`src/rtl/counter_pkg.sv`:
```
// Shared types and constants for the counter_nbits_mod family.
package counter_pkg;

    // Meaning of the `up` input.
    typedef enum logic {
        DIR_DOWN = 1'b0,
        DIR_UP   = 1'b1
    } count_dir_t;

    localparam int COUNTER_DEFAULT_N = 8;

endpackage : counter_pkg

```
`src/rtl/counter_next.sv`:
```
// Next-value logic for counter_nbits_mod: one step up or down within 0..limit.
// A value above limit wraps to 0 when counting up, and walks down normally
// when counting down.
module counter_next
    import counter_pkg::*;
#(
    parameter int N = COUNTER_DEFAULT_N
) (
    input  logic [N-1:0] count,
    input  logic [N-1:0] limit,
    input  logic         up,
    output logic [N-1:0] next_val,
    output logic         wrap
);

    count_dir_t dir;

    assign dir = count_dir_t'(up);

    // Compute the enabled-step successor and flag a wrap.
    always_comb begin
        next_val = count;
        wrap     = 1'b0;
        if (dir == DIR_UP) begin
            if (count >= limit) begin
                next_val = '0;
                wrap     = 1'b1;
            end else begin
                next_val = count + 1'b1;
            end
        end else begin
            if (count == '0) begin
                next_val = limit;
                wrap     = 1'b1;
            end else begin
                next_val = count - 1'b1;
            end
        end
    end

endmodule : counter_next

```
`src/rtl/instancia_nbc_mod.sv`:
```
// Bring-up wrapper: 4-, 5- and 8-bit counters sharing clock, reset and controls.
// Carries each instance's ovf out when COUNTER_OVF_STICKY_EN is defined.
module instancia_nbc_mod (
    input  logic       clk,
    input  logic       reset,
    input  logic       en,
    input  logic       up,
    input  logic       load,
    input  logic [3:0] load_val4,
    input  logic [3:0] limit4,
    input  logic [4:0] load_val5,
    input  logic [4:0] limit5,
    input  logic [7:0] load_val8,
    input  logic [7:0] limit8,
    output logic [3:0] count4,
    output logic [4:0] count5,
    output logic [7:0] count8,
    output logic       tc4,
    output logic       tc5,
    output logic       tc8,
    output logic       zero4,
    output logic       zero5,
    output logic       zero8
`ifdef COUNTER_OVF_STICKY_EN
    ,
    output logic       ovf4,
    output logic       ovf5,
    output logic       ovf8
`endif
);

    counter_nbits_mod #(.N(4)) u_cnt4 (
        .clk(clk), .reset(reset), .en(en), .up(up), .load(load),
        .load_val(load_val4), .limit(limit4),
        .count(count4), .tc(tc4), .zero(zero4)
`ifdef COUNTER_OVF_STICKY_EN
        , .ovf(ovf4)
`endif
    );

    counter_nbits_mod #(.N(5)) u_cnt5 (
        .clk(clk), .reset(reset), .en(en), .up(up), .load(load),
        .load_val(load_val5), .limit(limit5),
        .count(count5), .tc(tc5), .zero(zero5)
`ifdef COUNTER_OVF_STICKY_EN
        , .ovf(ovf5)
`endif
    );

    counter_nbits_mod #(.N(8)) u_cnt8 (
        .clk(clk), .reset(reset), .en(en), .up(up), .load(load),
        .load_val(load_val8), .limit(limit8),
        .count(count8), .tc(tc8), .zero(zero8)
`ifdef COUNTER_OVF_STICKY_EN
        , .ovf(ovf8)
`endif
    );

endmodule : instancia_nbc_mod

```
`src/rtl/counter_nbits_mod.sv`:
```
// Parametrised N-bit up/down modulo counter with enable, synchronous load
// and a registered terminal-count pulse.
// Optional sticky wrap flag `ovf` is built when COUNTER_OVF_STICKY_EN is defined.
module counter_nbits_mod
    import counter_pkg::*;
#(
    parameter int          N         = COUNTER_DEFAULT_N,
    parameter int unsigned RESET_VAL = 0
) (
    input  logic         clk,
    input  logic         reset,
    input  logic         en,
    input  logic         up,
    input  logic         load,
    input  logic [N-1:0] load_val,
    input  logic [N-1:0] limit,
    output logic [N-1:0] count,
    output logic         tc,
    output logic         zero
`ifdef COUNTER_OVF_STICKY_EN
    ,
    output logic         ovf
`endif
);

    localparam logic [N-1:0] RST_V = RESET_VAL[N-1:0];

    logic [N-1:0] count_q, count_d;
    logic         tc_q, tc_d;
    logic [N-1:0] step_val;
    logic         step_wrap;

    counter_next #(.N(N)) u_next (
        .count    (count_q),
        .limit    (limit),
        .up       (up),
        .next_val (step_val),
        .wrap     (step_wrap)
    );

    // Load beats enable; tc only pulses on an enabled wrap.
    always_comb begin
        count_d = count_q;
        tc_d    = 1'b0;
        if (load) begin
            count_d = load_val;
        end else if (en) begin
            count_d = step_val;
            tc_d    = step_wrap;
        end
    end

    // Count and terminal-count registers with synchronous reset.
    always_ff @(posedge clk) begin
        if (reset) begin
            count_q <= RST_V;
            tc_q    <= 1'b0;
        end else begin
            count_q <= count_d;
            tc_q    <= tc_d;
        end
    end

`ifdef COUNTER_OVF_STICKY_EN
    logic ovf_q, ovf_d;

    assign ovf_d = (ovf_q & ~load) | tc_d;

    // Sticky wrap flag, cleared only by reset or load.
    always_ff @(posedge clk) begin
        if (reset) begin
            ovf_q <= 1'b0;
        end else begin
            ovf_q <= ovf_d;
        end
    end

    assign ovf = ovf_q;
`endif

    assign count = count_q;
    assign tc    = tc_q;
    assign zero  = (count_q == '0);

endmodule : counter_nbits_mod

```
`config.mk`:
```
export PLATFORM = ihp-sg13g2
export DESIGN_NAME = instancia_nbc_mod
export DESIGN_NICKNAME = d
export VERILOG_FILES = /design/src/rtl/counter_pkg.sv /design/src/rtl/counter_next.sv /design/src/rtl/instancia_nbc_mod.sv /design/src/rtl/counter_nbits_mod.sv
export SDC_FILE = /design/constraint.sdc
export NUM_CORES = 1
export LEC_CHECK = 0
export ABC_AREA = 1
export BUFFER_PORTS_ARGS = -buffer_cell sg13g2_buf_2
export CELL_PAD_IN_SITES_DETAIL_PLACEMENT = 1
export CELL_PAD_IN_SITES_GLOBAL_PLACEMENT = 2
export CORE_MARGIN = 20
export CORE_UTILIZATION = 33
export DETAILED_ROUTE_END_ITERATION = 10
export PLACE_DENSITY = 0.92
export SETUP_SLACK_MARGIN = 0.15
export SYNTH_ARGS = -nofsm -noshare
export SYNTH_HDL_FRONTEND = slang
export SYNTH_SLANG_ARGS = --single-unit
export TNS_END_PERCENT = 1
```
`constraint.sdc`:
```
create_clock -name clk -period 1.9 [get_ports clk]
set_input_delay 0 -clock clk [delete_from_list [all_inputs] [get_ports clk]]
set_output_delay 0 -clock clk [all_outputs]
set_load 0.005 [all_outputs]
```
`ihp-sg13g2_excerpts/config.mk`:
```
# Some lines of ihp-sg13g2/config.mk
# The design's config.mk overrides what is set with ?=.
export DONT_USE_CELLS += \
sg13g2_lgcp_1 \
sg13g2_sighold \
sg13g2_slgcp_1 \
sg13g2_dfrbp_2
export IO_PLACER_V ?= Metal2
export IO_PLACER_H ?= Metal3
export MIN_ROUTING_LAYER    ?= Metal2
export MAX_ROUTING_LAYER    ?= Metal5
```
`ihp-sg13g2_excerpts/tech.lef`:
```
# Some lines of ihp-sg13g2/lef/sg13g2_tech.lef
LAYER Metal1
  TYPE ROUTING ;
  DIRECTION HORIZONTAL ;
  PITCH 0.42 ;
  WIDTH 0.16 ;
END Metal1
LAYER Metal2
  TYPE ROUTING ;
  DIRECTION VERTICAL ;
  PITCH 0.48 ;
  WIDTH 0.20 ;
END Metal2
LAYER Metal3
  TYPE ROUTING ;
  DIRECTION HORIZONTAL ;
  PITCH 0.42 ;
  WIDTH 0.20 ;
END Metal3
LAYER Metal4
  TYPE ROUTING ;
  DIRECTION VERTICAL ;
  PITCH 0.48 ;
  WIDTH 0.20 ;
END Metal4
LAYER Metal5
  TYPE ROUTING ;
  DIRECTION HORIZONTAL ;
  PITCH 0.42 ;
  WIDTH 0.20 ;
END Metal5
# Some lines of ihp-sg13g2/lef/sg13g2_stdcell.lef
SITE CoreSite
  CLASS CORE ;
  SIZE 0.48 BY 3.78 ;
END CoreSite
```
`ihp-sg13g2_excerpts/setRC.tcl`:
```
# Some lines of ihp-sg13g2/setRC.tcl
# Resistance in kohm and capacitance in pF, per um of wire. Final timing uses extracted values instead.
set_layer_rc -layer Metal2 -resistance 2.53519E-03 -capacitance 1.69121E-04
set_layer_rc -layer Metal3 -resistance 1.54329E-03 -capacitance 1.82832E-04
set_layer_rc -layer Metal4 -resistance 6.31424E-04 -capacitance 1.66454E-04
set_layer_rc -layer Metal5 -resistance 6.84051E-04 -capacitance 8.57431E-05
set_wire_rc -signal -resistance 2.07259E-03 -capacitance 1.73072E-04
set_wire_rc -clock -resistance 2.48603E-03 -capacitance 1.44812E-04
```
`ihp-sg13g2_excerpts/cells.lib`:
```
/* Parts of the Liberty data used for synthesis and timing (excerpt, values as in the source). It
   holds, for a selection of cell families, the type with the most total area after synthesis of the
   first run. Some cells of the worst setup path after layout of the first run are included. Some of
   that path's arcs have their delay table, with only the index points near the path's slews and
   loads. Everything else is left out. */
/* ihp-sg13g2/lib/sg13g2_stdcell_typ_1p20V_25C.lib */
library (sg13g2_stdcell_typ_1p20V_25C) {
  delay_model : table_lookup;
  capacitive_load_unit (1,pf);
  leakage_power_unit : "1pW";
  time_unit : "1ns";
  voltage_unit : "1V";
  input_threshold_pct_fall : 50;
  input_threshold_pct_rise : 50;
  nom_temperature : 25;
  nom_voltage : 1.2;
  output_threshold_pct_fall : 50;
  output_threshold_pct_rise : 50;
  slew_lower_threshold_pct_fall : 20;
  slew_lower_threshold_pct_rise : 20;
  slew_upper_threshold_pct_fall : 80;
  slew_upper_threshold_pct_rise : 80;
  operating_conditions (sg13g2_stdcell_typ_1p20V_25C) {
    process : 1;
    temperature : 25;
    voltage : 1.2;
  }
  lu_table_template (TIMING_DELAY_7x7ds1) {
    variable_1 : input_net_transition;
    variable_2 : total_output_net_capacitance;
  }
  cell (sg13g2_a21oi_1) {
    area : 9.072;
    cell_leakage_power : 114.477;
    pin (Y) {
      direction : "output";
      function : "!((A1*A2)+B1)";
    }
    pin (A1) {
      direction : "input";
      capacitance : 0.00301392;
      rise_capacitance : 0.00298592;
      fall_capacitance : 0.00304192;
    }
    pin (A2) {
      direction : "input";
      capacitance : 0.00304949;
      rise_capacitance : 0.00309582;
      fall_capacitance : 0.00300316;
    }
    pin (B1) {
      direction : "input";
      capacitance : 0.00287829;
      rise_capacitance : 0.0029488;
      fall_capacitance : 0.00280779;
    }
  }
  cell (sg13g2_a21oi_2) {
    area : 14.5152;
    pin (Y) {
      direction : "output";
      function : "!((A1*A2)+B1)";
      timing () {
        related_pin : "A1";
        timing_sense : negative_unate;
        timing_type : combinational;
        cell_rise (TIMING_DELAY_7x7ds1) {
          index_1 ("0.0186, 0.0966");
          index_2 ("0.001, 0.0468");
          values ( \
            "0.0426892, 0.17852", \
            "0.0672979, 0.210893" \
          );
        }
      }
    }
    pin (A1) {
      direction : "input";
      capacitance : 0.00581304;
      rise_capacitance : 0.00575811;
      fall_capacitance : 0.00586796;
    }
    pin (A2) {
      direction : "input";
      capacitance : 0.00608028;
      rise_capacitance : 0.00617136;
      fall_capacitance : 0.0059892;
    }
    pin (B1) {
      direction : "input";
      capacitance : 0.00564011;
      rise_capacitance : 0.00578165;
      fall_capacitance : 0.00549856;
    }
  }
  cell (sg13g2_dfrbpq_1) {
    area : 48.9888;
    cell_leakage_power : 510.516;
    pin (Q) {
      direction : "output";
      function : "IQ";
      timing () {
        related_pin : "CLK";
        timing_sense : non_unate;
        timing_type : rising_edge;
        cell_fall (TIMING_DELAY_7x7ds1) {
          index_1 ("0.0186, 0.0966");
          index_2 ("0.0234, 0.039");
          values ( \
            "0.209118, 0.243731", \
            "0.246853, 0.281603" \
          );
        }
      }
    }
    pin (CLK) {
      direction : "input";
      capacitance : 0.00276968;
      rise_capacitance : 0.00296935;
      fall_capacitance : 0.00253673;
    }
    pin (D) {
      direction : "input";
      capacitance : 0.00141962;
      rise_capacitance : 0.00140953;
      fall_capacitance : 0.00142972;
    }
    pin (RESET_B) {
      direction : "input";
      capacitance : 0.00508666;
      rise_capacitance : 0.00509659;
      fall_capacitance : 0.00507838;
    }
    ff (IQ,IQN) {
      clear : "RESET_B'";
      clocked_on : "CLK";
      next_state : "D";
    }
  }
  cell (sg13g2_nand2_1) {
    area : 7.2576;
    cell_leakage_power : 81.2456;
    pin (Y) {
      direction : "output";
      function : "!(A*B)";
      timing () {
        related_pin : "A";
        timing_sense : negative_unate;
        timing_type : combinational;
        cell_rise (TIMING_DELAY_7x7ds1) {
          index_1 ("0.0186, 0.0966");
          index_2 ("0.001, 0.0234");
          values ( \
            "0.022718, 0.0868603", \
            "0.0437056, 0.129513" \
          );
        }
      }
    }
    pin (A) {
      direction : "input";
      capacitance : 0.00288593;
      rise_capacitance : 0.00292764;
      fall_capacitance : 0.00284422;
    }
    pin (B) {
      direction : "input";
      capacitance : 0.00297812;
      rise_capacitance : 0.00309603;
      fall_capacitance : 0.0028602;
    }
  }
  cell (sg13g2_nor2_2) {
    area : 10.8864;
    pin (Y) {
      direction : "output";
      function : "!(A+B)";
      timing () {
        related_pin : "A";
        timing_sense : negative_unate;
        timing_type : combinational;
        cell_rise (TIMING_DELAY_7x7ds1) {
          index_1 ("0.0186, 0.0966");
          index_2 ("0.001, 0.0234");
          values ( \
            "0.0393946, 0.106203", \
            "0.0627281, 0.136898" \
          );
        }
      }
    }
    pin (A) {
      direction : "input";
      capacitance : 0.00580332;
      rise_capacitance : 0.0057576;
      fall_capacitance : 0.00584904;
    }
    pin (B) {
      direction : "input";
      capacitance : 0.00560432;
      rise_capacitance : 0.00575112;
      fall_capacitance : 0.00545751;
    }
  }
}
```
==> Cells and area after synthesis of the first run, for the excerpt's cell types <==
{ "synth_cells_by_type": {"columns": ["lib_cell", "n", "area_um2"], "rows": [
  ["dfrbpq_1", 20, 979.8],
  ["nand2_1", 57, 413.7],
  ["a21oi_1", 33, 299.4],
  ["a21oi_2", 8, 116.1],
  ["nor2_2", 5, 54.4],
  ["other types (21)", 165, 1552.6],
  ["total", 288, 3415.9]
]} }

==> Cell delays on the worst setup path of the routed design of the first run <==
Loads are pin plus wire capacitance. Wire resistance can move a delay away from a plain table lookup.
{ "layout_launch": {"path_type": "register to register", "launch_clock_arrival_ns": 0.1911} }
{ "layout_path_arcs": {"columns": ["lib_cell", "arc", "edges", "wire_delay_in_ns", "input_slew_ns", "fanout", "output_load_pF", "cell_delay_ns"], "rows": [
  ["dfrbpq_1", "CLK->Q", "rise->fall", 0.0000, 0.0456, 6, 0.0260, 0.2278],
  ["nor2_2", "A->Y", "fall->rise", 0.0002, 0.0853, 4, 0.0210, 0.1246],
  ["nand3_1", "A->Y", "rise->fall", 0.0003, 0.1091, 4, 0.0240, 0.2262],
  ["nor2_2", "B->Y", "fall->rise", 0.0003, 0.2169, 1, 0.0069, 0.0945],
  ["nand2_2", "A->Y", "rise->fall", 0.0001, 0.0765, 3, 0.0154, 0.0797],
  ["nor2_2", "B->Y", "fall->rise", 0.0002, 0.0642, 4, 0.0231, 0.1179],
  ["nand2_2", "A->Y", "rise->fall", 0.0002, 0.1141, 4, 0.0272, 0.1236],
  ["inv_4", "A->Y", "fall->rise", 0.0005, 0.1044, 5, 0.0345, 0.0669],
  ["nand2_2", "A->Y", "rise->fall", 0.0008, 0.0554, 1, 0.0074, 0.0531],
  ["a21oi_2", "A1->Y", "fall->rise", 0.0001, 0.0397, 1, 0.0046, 0.0602],
  ["nand2_1", "B->Y", "rise->fall", 0.0000, 0.0695, 1, 0.0033, 0.0613],
  ["nand2_1", "A->Y", "fall->rise", 0.0000, 0.0373, 1, 0.0092, 0.0529],
  ["a21oi_2", "A1->Y", "rise->fall", 0.0001, 0.0578, 1, 0.0039, 0.0566]
]} }
{ "layout_capture": {"arrival_time_ns": 1.5393, "t_required_ns": 1.9777, "setup_slack_ns": 0.4384} }

==> reports/qor.yml, run 1 <==
layout:
  drive_gt1_share_pct: 23.8
  nets: 415
  antennaDiodeCount: 0
  synthToLayoutAreaGrowth_pct: 19.5
  fill_cells: 810
synthesis:
  seq_area_frac_synth_pct: 28.7
  synth_ff_type: "dfrbpq_1"
  syn_area_um2: 3420
  synth_cells: 288
  yosysMostFrequentCell: "nand2_1"
  ys_ff_latch: 20
  ys_top_cells_by_area: "dfrbpq_1, nand2_1, a21oi_1, inv_1, o21ai_1"
  ys_warn_count: 1
  yosys.cell_types.count: 26
  synth_common_cells: "nand2_1, inv_1, a21oi_1, nor2_1, o21ai_1"
  synth.largest_area_cell: "dfrbpq_1"
  syn_area_per_cell_um2: 11.9
  yosysTopAreaCellShare_pct: 28.7
detailed_routing:
  drt_iter0_drc: 71
  routedWlPerCell_um: 23.6
  drt-pass1-iter-count: 4
  vias_per_cell: 5.50
  drcViolationCount: 0
  route.metal3.wl_um: 3840
  wl_metal2_um: 4920
  drtAntennaViolNets: 0
  wl_um: 8820
  top_layer_used: "Metal4"
  vias: 2057
  route.metal4.wl_um: 69
cts:
  htree_levels: 2
  numCtsBuffers: 5
  cts_resized: 0
  root_buffer: "buf_4"
  clk_pin_slew_ps: 50
  cts_sinks: 20
  worstSkewPairLatency_ps: 190
  cts_tree: "done"
  clk_path_buf_depth: 2
power_and_ir_drop:
  p_clk_share_pct: 17.8
  swShare_pct: 26.9
  powerDensity_nw_per_um2: 275
  power.leakage_nw: 339
  ir_drop_mv: 3.40
  intPower_w: 0.000820
  comb_power_share_pct: 25.6
  finalPower_w: 0.00112
  switchingPower_w: 0.000302
  power_frac_seq_pct: 56.6
place:
  post-dp-hpwl_um: 7360
  gp_congestion: 0.515
  io_buffers: 61
worst_setup_path:
  cp.buffers_inverters: 1
  startpoint_type: "register"
  crit_family: "simple AND/OR/NAND/NOR gates"
  crit_fanout: 6
  worst_ep_arrival_time_ps: 1540
  crit_chain: "nor2_2 > nand3_1 > nor2_2 > nand2_2 > nor2_2 > nand2_2 > inv_4 > nand2_2 > a21oi_2 > nand2_1 > nand2_1 > a21oi_2"
  worstSetupPathType: "register to register"
  cp_data_required_time_ps: 1980
  max_stage_delay_ps: 230
  critPathCaptureType: "register"
  cp_slowest_cell: "dfrbpq_1"
sta:
  period_share_pct: 76.9
  slew_headroom_pct: 85.8
  post-route-min-period_ps: 1460
  tightest_slew_ps: 355
  hold_viol: 0
  drv_fanout: 0
  skew_ps: 8.25
  rsz0062_at_grt: "no"
  fin_setup_tns_ps: 0
  maxSlewViolCount: 0
  setup_viol: 0
  fmax_mhz: 684
floorplan:
  num_io_pins: 62
  n_tap_cell: 0
  die_w_um: 142
  dieArea_um2: 20100
  fp.dieH_um: 142
  rows: 26
  core_area_um2: 9950
  initial_core_util_pct: 34.3
run:
  max_cap_viol_count: 0
global_route:
  grt_pass1_wl_um: 14100
  antenna_found_initial: 0
  grt_max_degree: 9
  grt_pass1_vias: 2266
  gr-total-overflow: 0
  grt.total_usage_pct: 6.18
worst_hold_path:
  min_path_type: "input port to register"
outcome:
  status: "finished, final reports clean"
cell type report:
type                    instances  area (um2)  area share [%]
multi-input cells             216        2000            49.0
repair buffers                 71         635            15.6
tie cells                      20         145            3.56
clock buffers                   5        72.6            1.78
flip-flops and latches         20         980            24.0
inverters                      42         249            6.09
power groups by stage:
stage               combinational [W]  clock, W  sequential (W)
floorplan                    0.000195         0        0.000635
global placement             0.000283         0        0.000641
detailed placement           0.000288         0        0.000642
CTS                          0.000291  0.000212        0.000635
global route                 0.000326  0.000225        0.000639
finish                       0.000287  0.000200        0.000635
through the flow:
| step | std cells | util [%] | hold slack (ps) | worst slack [ps] | instance area (um2) |
|---|---|---|---|---|---|
| detailed placement | 368 | 40.1 | 208 | 446 | 3990 |
| global placement | 368 | 40.1 | 213 | 509 | 3990 |
| CTS | 374 | 41.0 | 33.0 | 432 | 4080 |
| global route | 374 | 41.0 | 37.7 | 273 | 4080 |
| finish | 374 | 41.0 | 42.5 | 438 | 4080 |
| floorplan | 307 | - | 49.9 | 704 | 3550 |
registers in the layout, indices dropped and copies added, names as in the netlist:
register / flops
u_cnt5.count: 5
u_cnt5.tc: 1
u_cnt4.count: 4
u_cnt8.tc: 1
u_cnt8.count: 8
u_cnt4.tc: 1
worst paths after layout:
path	cells past startpoint	endpoint	startpoint	slack, ps
worst max-delay path	12	u_cnt8.count[3]	u_cnt8.count[0]	440
worst min-delay path	3	u_cnt5.count[1]	load_val5[1]	40
worst max register to register	12	u_cnt8.count[3]	u_cnt8.count[0]	440
worst min register to register	2	u_cnt4.count[2]	u_cnt4.count[2]	340
metal layers:
layer	global-route usage (%)	vias to the layer above
Metal4	0	0
Metal5	0	-
Metal1	-	1122
Metal3	9.55	14
Metal2	16.0	921
placed cells by master (no fill, tap or decap), types with 5 or more instances in the layout:
master / count
dfrbpq_1: 20
nor2_1: 23
buf_1: 9
nor2_2: 5
buf_2: 61
nand2_1: 57
a21oi_1: 33
nand2_2: 7
nand3_1: 11
a21oi_2: 8
inv_1: 39
buf_4: 5
tiehi: 20
nand2b_1: 6
a22oi_1: 15
xnor2_1: 10
o21ai_1: 23
worst min-delay path, delay by kind of cell:
family          cells  cell delay [ps]
compound gates      2              150
buf+inv             1               60
repair_timing:
action | in CTS | in global routing
setup buffers | 0 | 0
hold buffers | 1 | 0
hold endpoints to repair | 1 | 0
logic make-up (layout without fill, tap and decap cells):
family / count (synthesis) / in the layout / synth area share [%]
flops: 20 / 20 / 28.7
buf+inv: 51 / 118 / 12.5
simple gates: 120 / 120 / 28.5
xor+xnor: 10 / 10 / 4.25
compound gates: 86 / 86 / 25.8
other cells: 1 / 20 / 0.212
Note: power is estimated with default switching activity, not from simulation.
==> run 2: changes to the inputs <==
- CORE_UTILIZATION: 33 -> 28
- PLACE_DENSITY: 0.92 -> 0.84
- clock period: 1.9 -> 1.3 ns (I/O delays scaled with it)
==> run 2 against run 1 <==
Effect of this change:
- register-to-register slack got worse by 370 ps
- power rose by 55%
- clock power rose by 48%
- critical endpoint unchanged
- flip-flop and latch count did not move
- clock skew barely moved
- core utilization fell by 2.5 points
- sequential share of layout area fell by 1.8 points
- design area rose by 9.9%
- count of clock-buffer cells in the layout did not move
- setup slack got worse by 370 ps
- critical path depth rose by 3
==> reports/qor.yml, run 2 (synthesis results as in run 1) <==
power_and_ir_drop:
  ir_drop_mv: 4.29  # +26%
  powerDensity_nw_per_um2: 389  # +41%
  power.leakage_nw: 421  # +24%
  finalPower_w: 0.00174  # +55%
outcome:
  status: "finished, final reports clean"
sta:
  post-route-min-period_ps: 1230  # -228 ps
  rsz0062_at_grt: "yes"
  hold_viol: 0  # unchanged
  fmax_mhz: 811  # +19%
  holdWs_ps: 30.0  # -12.5 ps
  maxSlewViolCount: 0  # unchanged
  tightest_slew_ps: 241  # -114 ps
  slew_headroom_pct: 90.4  # +4.5 points
  skew_ps: 8.35  # +0.106 ps
  setup_viol: 0  # unchanged
  drv_fanout: 0  # unchanged
  post-route-worst-setup-slack_ps: 66.6  # -372 ps
  period_share_pct: 94.9  # +18 points
detailed_routing:
  drtAntennaViolNets: 0  # unchanged
  drcViolationCount: 0  # unchanged
  wl_um: 9760  # +11%
  route.metal3.wl_um: 4120  # +7.2%
  route.metal4.wl_um: 122  # +77%
  vias_per_cell: 5.39  # -2.1%
  drt_iter0_drc: 83  # +17%
  vias: 2160  # +5.0%
  wl_metal2_um: 5520  # +12%
  drt-pass1-iter-count: 4  # unchanged
  routedWlPerCell_um: 24.3  # +3.1%
layout:
  post-route-util_pct: 38.6  # -2.5 points
  nets: 442  # +6.5%
  drive_gt1_share_pct: 35.9  # +12 points
  fin_cells: 401  # +7.2%
  most-common-layout-cells: "buf_2, nand2_1, inv_1"
  largest_register_ffs: 8  # unchanged
  layout_commonest_cell: "buf_2"
  fill_cells: 925  # +14%
  antennaDiodeCount: 0  # unchanged
  synthToLayoutAreaGrowth_pct: 31.3
floorplan:
  fp.dieH_um: 150  # +6.1%
  initial_core_util_pct: 29.4  # -5.0 points
  dieArea_um2: 22600  # +13%
  rows: 28  # +7.7%
  n_tap_cell: 0  # unchanged
  die_w_um: 150  # +6.1%
  num_io_pins: 62  # unchanged
  core_area_um2: 11600  # +17%
place:
  dpl.cell_count: 379  # +3.0%
  pre_cts_ws_ps: 24.1  # -422 ps
  post-dp-hpwl_um: 7720  # +4.9%
  io_buffers: 61  # unchanged
  gp_congestion: 0.519  # +0.80%
cts:
  clk_path_buf_depth: 2  # unchanged
  numCtsBuffers: 5  # unchanged
  cts_tree: "done"
  worstSkewPairLatency_ps: 190  # about the same
  clk_pin_slew_ps: 40  # about the same
  htree_levels: 2  # unchanged
  root_buffer: "buf_4"
  cts_sinks: 20  # unchanged
worst_hold_path:
  min_path_type: "input port to register"
worst_setup_path:
  crit_path_frequent_cell: "nand2_2"
  worst_ep_arrival_time_ps: 1300  # -240 ps
  crit_chain: "buf_8 > nand2_2 > nand3_1 > nand2_1 > nand2_2 > nand2_2 > nand2_2 > nand2_2 > nand2_2 > nand2_2 > buf_1 > nand3_1 > nand2_2 > nand2_2 > a21oi_2"
  cp.buffers_inverters: 2  # +1
  critPathCaptureType: "register"
  crit_fanout: 8  # +2
  max_stage_delay_ps: 210  # -20 ps
  worstSetupPathType: "register to register"
  cp_slowest_cell: "dfrbpq_2"
  startpoint_type: "register"
  crit_family: "simple AND/OR/NAND/NOR gates"
  cp_data_required_time_ps: 1370  # -610 ps
global_route:
  gr-total-overflow: 0  # unchanged
  grt.total_usage_pct: 5.90  # -0.28 points
  antenna_found_initial: 0  # unchanged
  grt_pass1_wl_um: 15000  # +6.8%
  grt_max_degree: 9  # unchanged
  grt_pass1_vias: 2360  # +4.1%
run:
  max_cap_viol_count: 0  # unchanged
run 2: cell types whose count changed in the layout (fill, tap and decap cells not counted), moves of 8 or more:
cell	delta
nor2_1	-8
buf_1	+21
dfrbpq_2	+8
nor2_2	+8
dfrbpq_1	-8
nand2_2	+20
nand2_1	-20
run 2: area by class of cell:
cell class / instances / area [um2] / area share, %
Multi-Input combinational cell: 216 / 2140 / 47.8
Sequential cell: 20 / 994 / 22.2
Timing Repair Buffer: 98 / 871 / 19.4
Inverter: 42 / 259 / 5.78
Tie cell: 20 / 145 / 3.24
Clock buffer: 5 / 72.6 / 1.62
run 2: stage by stage:
step	cell area, um2	TNS, ps
after floorplan	3550	0
after global placement	4080	0
after detailed placement	4080	0
after CTS	4310	0
after global routing	4490	-337
final	4490	0
run 2: routing by layer:
layer | part of all wire [%] | GRT usage, %
Metal5 | 0 | 0
Metal4 | 1.3 | 0
Metal3 | 42 | 9.15
Metal2 | 57 | 15.1
run 2: worst register-to-register path, stage by stage (launching register included):
cell	delay (ps)
dfrbpq_2	210
buf_8	80
nand2_2	30
nand3_1	70
nand2_1	70
nand2_2	50
nand2_2	40
nand2_2	50
nand2_2	40
nand2_2	50
nand2_2	90
buf_1	90
nand3_1	90
nand2_2	50
nand2_2	50
a21oi_2	60
run 2: path summary, 6_finish.rpt:
check / depth (start not counted) / from / slack, ps / to
max: 15 / u_cnt8.count[1] / 70 / u_cnt8.count[3]
min reg2reg: 2 / u_cnt4.count[2] / 340 / u_cnt4.count[2]
min: 3 / load_val4[3] / 30 / u_cnt4.count[3]
max reg2reg: 15 / u_cnt8.count[1] / 70 / u_cnt8.count[3]
run 2: power by group:
part	total [W]	internal [W]	switching [W]
Sequential	0.000933	0.000889	0.0000439
Clock	0.000296	0.000142	0.000153
Combinational	0.000514	0.000221	0.000294
Total	0.00174	0.00125	0.000491
run 2: what timing repair did:
item | in CTS | in global routing
pin swaps | 7 | 17
setup buffers | 13 | 3
resized for setup | 14 | 42
endpoints found under the hold margin | 4 | 0
endpoints found under the setup margin | 14 | 19
hold buffers | 1 | 0
==> run 3: changes to the inputs <==
- SETUP_SLACK_MARGIN: 0.15 -> default
==> run 3 against run 2 <==
Effect of this change:
- largest cell class unchanged
- design area decreased by 3.3%
- sequential power decreased by 0.6%
- maximum frequency decreased by 1.2%
- routed wire length decreased by 1.3%
- clock skew about the same
- register-to-register slack got worse by 20 ps
- setup slack got worse by 15 ps
==> reports/qor.yml, run 3 (synthesis results as in run 1) <==
detailed_routing:
  drtAntennaViolNets: 0  # unchanged
  wl_um: 9630  # -1.3%
  routedWlPerCell_um: 24.5  # +0.67%
  drt_iter0_drc: 95  # +14%
  vias: 2117  # -2.0%
  vias_per_cell: 5.39  # about the same
  drt-pass1-iter-count: 4  # unchanged
  drcViolationCount: 0  # unchanged
global_route:
  grt_max_degree: 9  # unchanged
  grt_pass1_wl_um: 15100  # +0.34%
  grt_pass1_vias: 2375  # +0.64%
  antenna_found_initial: 0  # unchanged
  gr-total-overflow: 0  # unchanged
  grt.total_usage_pct: 5.88  # -0.023 points
worst_setup_path:
  crit_fanout: 4  # -4
  cp_data_required_time_ps: 1360  # about the same
  startpoint_type: "register"
  critPathCaptureType: "register"
  r2r_cells: 12  # -3
  worstSetupPathType: "register to register"
  worst_ep_arrival_time_ps: 1310  # about the same
sta:
  post-route-min-period_ps: 1250  # +15.0 ps
  fmax_mhz: 801  # -1.2%
  skew_ps: 7.86  # -0.497 ps
  hold_viol: 0  # unchanged
  period_share_pct: 96.0  # +1.2 points
  fin_setup_tns_ps: 0  # unchanged
  maxSlewViolCount: 0  # unchanged
  rsz0062_at_grt: "yes"
  setup_viol: 0  # unchanged
  drv_fanout: 0  # unchanged
  slew_headroom_pct: 90.9  # +0.51 points
  tightest_slew_ps: 229  # -12.7 ps
worst_hold_path:
  min_path_type: "input port to register"
  whs_path_depth: 3  # unchanged
layout:
  antennaDiodeCount: 0  # unchanged
  drive_gt1_share_pct: 29.8  # -6.1 points
  most-common-layout-cells: "buf_2, nand2_1, inv_1"
  layout_commonest_cell: "buf_2"
  fin_cells: 393  # -2.0%
  nets: 434  # -1.8%
  largest_register_ffs: 8  # unchanged
  post-route-util_pct: 37.3  # -1.3 points
  finalInstanceArea_um2: 4340  # -3.3%
  synthToLayoutAreaGrowth_pct: 26.9
place:
  gp_congestion: 0.510  # -1.7%
  post-dp-hpwl_um: 8050  # +4.2%
  io_buffers: 61  # unchanged
  dpl.cell_count: 382  # +0.79%
  dpl_cell_area_um2: 4100  # +0.53%
floorplan:
  initial_core_util_pct: 29.4  # unchanged
  fp.dieH_um: 150  # unchanged
  n_tap_cell: 0  # unchanged
  die_w_um: 150  # unchanged
  core_area_um2: 11600  # unchanged
  num_io_pins: 62  # unchanged
  dieArea_um2: 22600  # unchanged
  rows: 28  # unchanged
power_and_ir_drop:
  switchingPower_w: 0.000467  # -4.8%
  p_clk_share_pct: 17.2  # +0.2 points
  power.leakage_nw: 431  # +2.3%
  intPower_w: 0.00123  # -1.8%
  comb_power_share_pct: 28.2  # -1.3 points
  finalPower_w: 0.00170  # -2.6%
  swShare_pct: 27.5  # -0.63 points
  ir_drop_mv: 4.62  # +7.7%
  powerDensity_nw_per_um2: 391  # +0.70%
  power_frac_seq_pct: 54.6  # +1.1 points
cts:
  numCtsBuffers: 5  # unchanged
  root_buffer: "buf_4"
  clk_path_buf_depth: 2  # unchanged
  htree_levels: 2  # unchanged
  cts_sinks: 20  # unchanged
  clk_pin_slew_ps: 50  # about the same
  worstSkewPairLatency_ps: 190  # about the same
  cts_tree: "done"
run:
  max_cap_viol_count: 0  # unchanged
outcome:
  status: "finished, final reports clean"
run 3: layout make-up:
type / instances / area, um2
Sequential cell: 20 / 987
Fill cell: 929 / 7300
Tie cell: 20 / 145
Multi-Input combinational cell: 216 / 2090
Inverter: 42 / 249
Clock buffer: 5 / 72.6
Timing Repair Buffer: 90 / 793
run 3: worst max-delay path, cell delays in order, from the launching register on:
cell	delay (ps)
dfrbpq_2	210
nor2_2	100
nand3_1	140
nor2_2	80
nand2_2	70
nor2_2	70
buf_2	110
nor2_2	40
nor2_2	70
a21oi_2	60
nand2_1	50
nand2_1	70
a21oi_2	60
run 3: final timing paths:
| kind | from | endpoint | slack, ps |
|---|---|---|---|
| worst max-delay path | u_cnt8.count[1] | u_cnt8.count[7] | 50 |
| worst min-delay path | load_val4[3] | u_cnt4.count[3] | 40 |
| worst max register to register | u_cnt8.count[1] | u_cnt8.count[7] | 50 |
| worst min register to register | u_cnt4.count[2] | u_cnt4.count[2] | 330 |
run 3: through the flow:
step | hold slack (ps) | setup slack (ps)
floorplan | 49.9 | 104
global placement | 180 | 58.5
detailed placement | 182 | 27.7
CTS | 45.5 | 17.5
global route | 46.2 | -69.6
finish | 38.6 | 51.6
run 3: timing repair:
| item | CTS | global route |
|---|---|---|
| setup buffers | 0 | 5 |
| endpoints found under the hold margin | 3 | 0 |
| setup endpoints to repair | 0 | 14 |
| gates resized for setup | 0 | 28 |
| hold buffers | 1 | 0 |
run 3: routing by layer:
metal / part of all wire, % / global-route usage (%) / wire length [um] / vias up
Metal5: 0 / 0 / 0 / -
Metal4: 0.54 / 0 / 52 / 0
Metal3: 44 / 9.28 / 4220 / 8
Metal2: 56 / 14.9 / 5360 / 946
Metal1: - / - / - / 1163
run 3: power by group through the flow:
stage / clock (W) / sequential (W) / combinational (W)
after floorplan: 0 / 0.000927 / 0.000284
after global placement: 0 / 0.000932 / 0.000437
after detailed placement: 0 / 0.000933 / 0.000448
after CTS: 0.000299 / 0.000923 / 0.000452
after global routing: 0.000323 / 0.000933 / 0.000542
final: 0.000292 / 0.000927 / 0.000478
